`src/rtl/polar_arb_pkg.sv`:
```
// Shared constants and the tag type for the shared Cartesian-to-polar core front end.
package polar_arb_pkg;

  localparam int N_REQ_DEF    = 4;
  localparam int W_DEF        = 32;
  localparam int CORE_LAT_DEF = 18;

  // Tag ids are sized for the largest supported requester count (16) and zero-extended.
  localparam int IDW_MAX = 4;

  typedef struct packed {
    logic               vld;
    logic [IDW_MAX-1:0] id;
  } tag_t;

endpackage

```
`src/rtl/polar_share_arb_rr_arbiter.sv`:
```
// Round-robin arbiter: the first requester at or after ptr_i (wrapping) wins.
module rr_arbiter #(
  parameter int N   = 4,
  parameter int IDW = $clog2(N)
) (
  input  logic [N-1:0]   req_i,
  input  logic [IDW-1:0] ptr_i,
  output logic [N-1:0]   gnt_o,
  output logic           gnt_vld_o,
  output logic [IDW-1:0] idx_o
);

  int             k;
  logic [IDW-1:0] k_idx;

  // NOTE: every output gets a default before the search so no latch is inferred.
  always_comb begin
    gnt_o     = '0;
    gnt_vld_o = 1'b0;
    idx_o     = '0;
    k         = 0;
    k_idx     = '0;
    for (int i = 0; i < N; i++) begin
      k     = (int'(ptr_i) + i) % N;
      k_idx = IDW'(k);
      if (!gnt_vld_o && req_i[k_idx]) begin
        gnt_vld_o    = 1'b1;
        gnt_o[k_idx] = 1'b1;
        idx_o        = k_idx;
      end
    end
  end

endmodule

```
`src/rtl/polar_share_arb.sv`:
```
// Shares one fixed-latency Cartesian-to-polar core among N_REQ requesters and
// returns each result tagged with the requester that issued it.
module polar_share_arb
  import polar_arb_pkg::*;
#(
  parameter int N_REQ    = N_REQ_DEF,
  parameter int W        = W_DEF,
  parameter int CORE_LAT = CORE_LAT_DEF,
  parameter int IDW      = $clog2(N_REQ)
) (
  input  logic               clk,
  input  logic               rst,
  input  logic               en,
  input  logic [N_REQ-1:0]   req_vld,
  output logic [N_REQ-1:0]   req_rdy,
  input  logic [N_REQ*W-1:0] req_x,
  input  logic [N_REQ*W-1:0] req_y,
  output logic               core_vld,
  output logic [W-1:0]       core_x,
  output logic [W-1:0]       core_y,
  input  logic               core_o_vld,
  input  logic [W-1:0]       core_mag,
  input  logic [W-1:0]       core_phase,
  output logic               res_vld,
  output logic [IDW-1:0]     res_id,
  output logic [W-1:0]       res_mag,
  output logic [W-1:0]       res_phase,
  output logic               busy,
  output logic               err_align
);

  logic [IDW-1:0]   ptr_q, ptr_d;
  logic [N_REQ-1:0] gnt;
  logic             gnt_vld;
  logic [IDW-1:0]   gnt_idx;
  logic             grant_en;

  logic             core_vld_q;
  logic [W-1:0]     core_x_q, core_y_q;
  logic [IDW-1:0]   issue_id_q;

  tag_t             tag_q [CORE_LAT];
  tag_t             head;
  logic             tag_busy;

  logic             res_vld_q;
  logic [IDW-1:0]   res_id_q;
  logic [W-1:0]     res_mag_q, res_phase_q;
  logic             err_q;

  assign grant_en = en & ~rst;

  rr_arbiter #(.N(N_REQ), .IDW(IDW)) u_arb (
    .req_i     (req_vld & {N_REQ{grant_en}}),
    .ptr_i     (ptr_q),
    .gnt_o     (gnt),
    .gnt_vld_o (gnt_vld),
    .idx_o     (gnt_idx)
  );

  always_comb begin
    ptr_d = ptr_q;
    if (gnt_vld) ptr_d = (gnt_idx == IDW'(N_REQ - 1)) ? '0 : gnt_idx + 1'b1;
  end

  // NOTE: sequential state uses non-blocking assignments so every register samples pre-edge values.
  always_ff @(posedge clk) begin
    if (rst) begin
      ptr_q      <= '0;
      core_vld_q <= 1'b0;
      core_x_q   <= '0;
      core_y_q   <= '0;
      issue_id_q <= '0;
    end else begin
      ptr_q      <= ptr_d;
      core_vld_q <= gnt_vld;
      if (gnt_vld) begin
        core_x_q   <= req_x[int'(gnt_idx)*W +: W];
        core_y_q   <= req_y[int'(gnt_idx)*W +: W];
        issue_id_q <= gnt_idx;
      end
    end
  end

  // NOTE: the tag line is reset in full so a reset drops every in-flight tag.
  always_ff @(posedge clk) begin
    if (rst) begin
      for (int i = 0; i < CORE_LAT; i++) tag_q[i] <= '0;
    end else begin
      tag_q[0].vld <= core_vld_q;
      tag_q[0].id  <= IDW_MAX'(issue_id_q);
      for (int i = 1; i < CORE_LAT; i++) tag_q[i] <= tag_q[i-1];
    end
  end

  // The last stage lines up with the core's output valid.
  assign head = tag_q[CORE_LAT-1];

  always_comb begin
    tag_busy = 1'b0;
    for (int i = 0; i < CORE_LAT; i++) tag_busy = tag_busy | tag_q[i].vld;
  end

  always_ff @(posedge clk) begin
    if (rst) begin
      res_vld_q   <= 1'b0;
      res_id_q    <= '0;
      res_mag_q   <= '0;
      res_phase_q <= '0;
      err_q       <= 1'b0;
    end else begin
      res_vld_q   <= core_o_vld;
      res_id_q    <= head.vld ? head.id[IDW-1:0] : '0;
      res_mag_q   <= core_mag;
      res_phase_q <= core_phase;
      err_q       <= err_q | (core_o_vld != head.vld);
    end
  end

  assign req_rdy   = gnt;
  assign core_vld  = core_vld_q;
  assign core_x    = core_x_q;
  assign core_y    = core_y_q;
  assign res_vld   = res_vld_q;
  assign res_id    = res_id_q;
  assign res_mag   = res_mag_q;
  assign res_phase = res_phase_q;
  assign busy      = core_vld_q | tag_busy;
  assign err_align = err_q;

endmodule

```
`config.mk`:
```
export PLATFORM = asap7
export DESIGN_NAME = polar_share_arb
export DESIGN_NICKNAME = d
export VERILOG_FILES = /design/src/rtl/polar_arb_pkg.sv /design/src/rtl/polar_share_arb_rr_arbiter.sv /design/src/rtl/polar_share_arb.sv
export SDC_FILE = /design/constraint.sdc
export NUM_CORES = 1
export LEC_CHECK = 0
export BUFFER_PORTS_ARGS = -buffer_cell BUFx2_ASAP7_75t_R
export CAP_MARGIN = 30
export CORE_UTILIZATION = 45
export CORNER = BC
export DETAILED_ROUTE_END_ITERATION = 8
export PLACE_DENSITY = 0.77
export SLEW_MARGIN = 10
export SYNTH_ARGS = -nofsm -noshare
export SYNTH_HDL_FRONTEND = slang
export SYNTH_HIERARCHICAL = 1
export SYNTH_MINIMUM_KEEP_SIZE = 0
export SYNTH_SLANG_ARGS = --single-unit
```
`constraint.sdc`:
```
# times in ps, capacitances in fF
create_clock -name clk -period 300 [get_ports clk]
set_input_delay 60 -clock clk [delete_from_list [all_inputs] [get_ports clk]]
set_output_delay 60 -clock clk [all_outputs]
set_load 2 [all_outputs]
```
==> key figures <==
Worst setup path
  • Crit-path cells: INVx1, INVx8, NAND2x2, AO21x1, OA211x2, BUFx2
  • CP peak stage delay: 38 ps
  • Critical path type: flop to output pin
  • Crit path max fanout: 10
  • R2R Path End: core_y[10]
  • CP Capture Type: output pin
  • R2R setup slack: 29 ps
  • Slowest CP cell: DFFHQNx1
  • CP startpoint: ptr_q[1]
  • CP startpoint kind: flop
  • CP Data Required Time: 240 ps
  • Worst setup path endpoint: req_rdy[3]
  • Reg2reg path depth: 9
  • Reg2reg start: ptr_q[1]
  • Crit path DAT: 221 ps

STA
  • Setup TNS: 0 ps
  • Final period utilization: 0.937
  • RSZ-0062 raised after global routing: false
  • Slew Limit Fails: 0
  • Skew final: 6.14 ps
  • Setup violators final: 0
  • Achievable Freq: 3.56 GHz
  • Worst slew margin: 0.475
  • Fin crit period: 281 ps
  • Final hold viol count: 0
  • Slew @ Worst Pin: 168 ps
  • WHS: 6.79 ps

Routing
  • Pre-antenna DRT Iters: 4
  • Via Count: 10400
  • WL M4: 579 µm
  • Routed wire length: 3330 µm
  • Iter 0 DRT Violations: 315
  • M3 wire length: 1400 µm
  • Drc violations: 0
  • M2 Wirelength: 1090 µm
  • Drt wl/cell: 1.98 µm
  • DRT antenna net count: 0
  • Vias per std cell: 6.18

Logic synthesis
  • Area contributors post-synth: DFFHQNx1 (41%), INVx1 (8.8%), NAND2x1 (8.4%)
  • Yosys warning count: 34
  • Area leader, netlist: DFFHQNx1
  • Synth Cell Area: 134 µm²
  • Syn Nets: 1417
  • Most frequent cell after synthesis: INVx1
  • Post-Syn Area per Cell: 0.123 µm²
  • Top cells by count, synth: INVx1 (271), DFFHQNx1 (191), NAND2x1 (129)
  • Register bit total from synthesis: 191
  • Main flop type after synthesis: DFFHQNx1
  • Synth Instances: 1089
  • Post-synth ARST share: 0
  • Unique masters post-synth: 33
  • Yosys top cell area share: 0.415
  • Sequential area share after synthesis: 0.415

Layout
  • Finished Layout Cells: 1677
  • Area Overhead vs Synth: 30.9%
  • Layout cell share with drive strength beyond 1: 0.550
  • Layout Nets: 1867
  • Ant. Diodes: 0
  • Finished Core Util: 0.600
  • FILL cells: 1565

Power
  • Worst VDD drop: 0.00651 V
  • Lkg Pwr: 107 nW
  • Tot Pwr: 2.48 mW
  • Pwr Density: 14100 nW/µm²

CTS
  • Post-CTS setup buffers: 0
  • Worst skew pair latency: 65 ps
  • Post-CTS Resized: 0
  • CTS Hold Buffers Added: 0
  • CTS tree: built
  • H-tree Lvls: 4
  • Max clock buf depth: 2
  • Sink Count: 191
  • Inserted Clock Buffers: 17
  • Register clock-pin slew on the reported worst setup and hold paths: 18 ps
  • Root Driver: BUFx4

Global routing
  • Global route total overflow: 0
  • Largest net degree at the start of global routing: 120
  • All-Layer GR Usage: 0.107
  • First-pass GRT wire length: 5000 µm
  • Vias in the first global route: 10300

Floorplanning
  • I/O Pins: 466
  • Die Ht: 19.3 µm
  • Die W: 19.3 µm
  • Initial Utilization: 0.458
  • Row count: 63
  • Die area: 372 µm²
  • Core footprint: 293 µm²

Placed design
  • IO buf count: 465
  • Cells after DPL: 1646
  • RD Place Congestion: 0.595
  • Dpl hpwl: 2690 µm

Outcome
  • Status: finished, final reports clean

Min path
  • Hold Path Class: input port to flop

Flow run
  • Max-Cap Viols: 0
## worst min path at each step
stage / start / endpoint / slack (ps) / cells after the start
after global routing: core_phase[10] / res_phase[10] / 2 / 2
after floorplan: tag_q[0][8] / tag_q[0][13] / 33 / 1
after CTS: core_phase[10] / res_phase[10] / 4 / 2
after global placement: tag_q[0][24] / tag_q[0][29] / 33 / 1
after detailed placement: tag_q[0][3] / tag_q[0][8] / 33 / 1
final: core_mag[26] / res_mag[26] / 7 / 2
## final cells by class
class	instances	area (µm²)	share of cell area
clock inverters	9	2.06	0.0117
well taps	126	3.67	0.0209
multi-input cells	554	59.7	0.340
clock buffers	22	4.51	0.0256
repair buffers	503	38.2	0.217
flip-flops and latches	191	55.7	0.317
inverters	272	12.0	0.0683
## critical path: cells and delay by family (launching register included)
| family | cells | cell delay, ps |
|---|---|---|
| DFF | 1 | 38 |
| and+or+nand+nor | 1 | 7 |
| AOI/OAI and AO/OA | 2 | 41 |
| buffers and inverters | 3 | 67 |
## logic make-up (layout without fill, tap and decap cells)
family	Yosys count	in the layout	share of synthesized area
xor+xnor	2	2	0.00239
flops	191	191	0.415
compound gates	217	217	0.199
buf+inv	344	806	0.142
simple gates	335	335	0.242
## cells in the final DEF, fill, tap and decap left out, types with 2 or more instances in the layout
master | Yosys | layout
OA211x2 | 70 | 70
AO21x1 | 10 | 10
BUFx6f | 10 | 16
AO221x1 | 11 | 11
OA22x2 | 2 | 2
AO221x2 | 50 | 50
INVx1 | 271 | 270
AND4x1 | 2 | 2
BUFx24 | 0 | 2
OR3x1 | 5 | 5
CKINVDCx6p67 | 0 | 3
NOR2x1 | 67 | 67
BUFx3 | 23 | 23
DFFHQNx1 | 191 | 191
AOI21x1 | 2 | 2
NAND2x1 | 129 | 129
OA21x2 | 67 | 67
AND3x1 | 4 | 2
AND5x1 | 3 | 3
XNOR2x2 | 2 | 2
INVx3 | 0 | 2
BUFx10 | 0 | 16
BUFx2 | 33 | 466
AND2x2 | 70 | 70
AND2x4 | 2 | 2
NOR2x2 | 50 | 50
## power by group
part	total, mW	internal (mW)	switching, mW
Clock	0.841	0.447	0.394
Combinational	0.586	0.310	0.276
Sequential	1.06	1.03	0.0277
Total	2.48	1.79	0.697
## per-stage QoR
| step | instance area [µm²] | setup WS [ps] |
|---|---|---|
| after floorplan | 135 | 1.85 |
| after global placement | 169 | 6.43 |
| after detailed placement | 169 | 4.25 |
| after CTS | 176 | 17.1 |
| after global routing | 176 | 10.8 |
| final | 176 | 18.9 |
## sequential cells by signal, summed over array words and instances, names as in the netlist, 2 cells and up
name and cells:
tag_q 54, core_x 32, core_y 32, res_mag 32, res_phase 32, issue_id_q 2, ptr_q 2, res_id 2
## per-layer routing
layer / part of all wire / global-route usage / vias to the layer above
M7: 0 / 0 / -
M6: 0 / 0 / 0
M5: 0.077 / 0.0478 / 0
M4: 0.17 / 0.0821 / 242
M3: 0.42 / 0.195 / 778
M2: 0.33 / 0.205 / 5071
M1: - / - / 4272
Note: power is estimated with default switching activity, not from simulation.
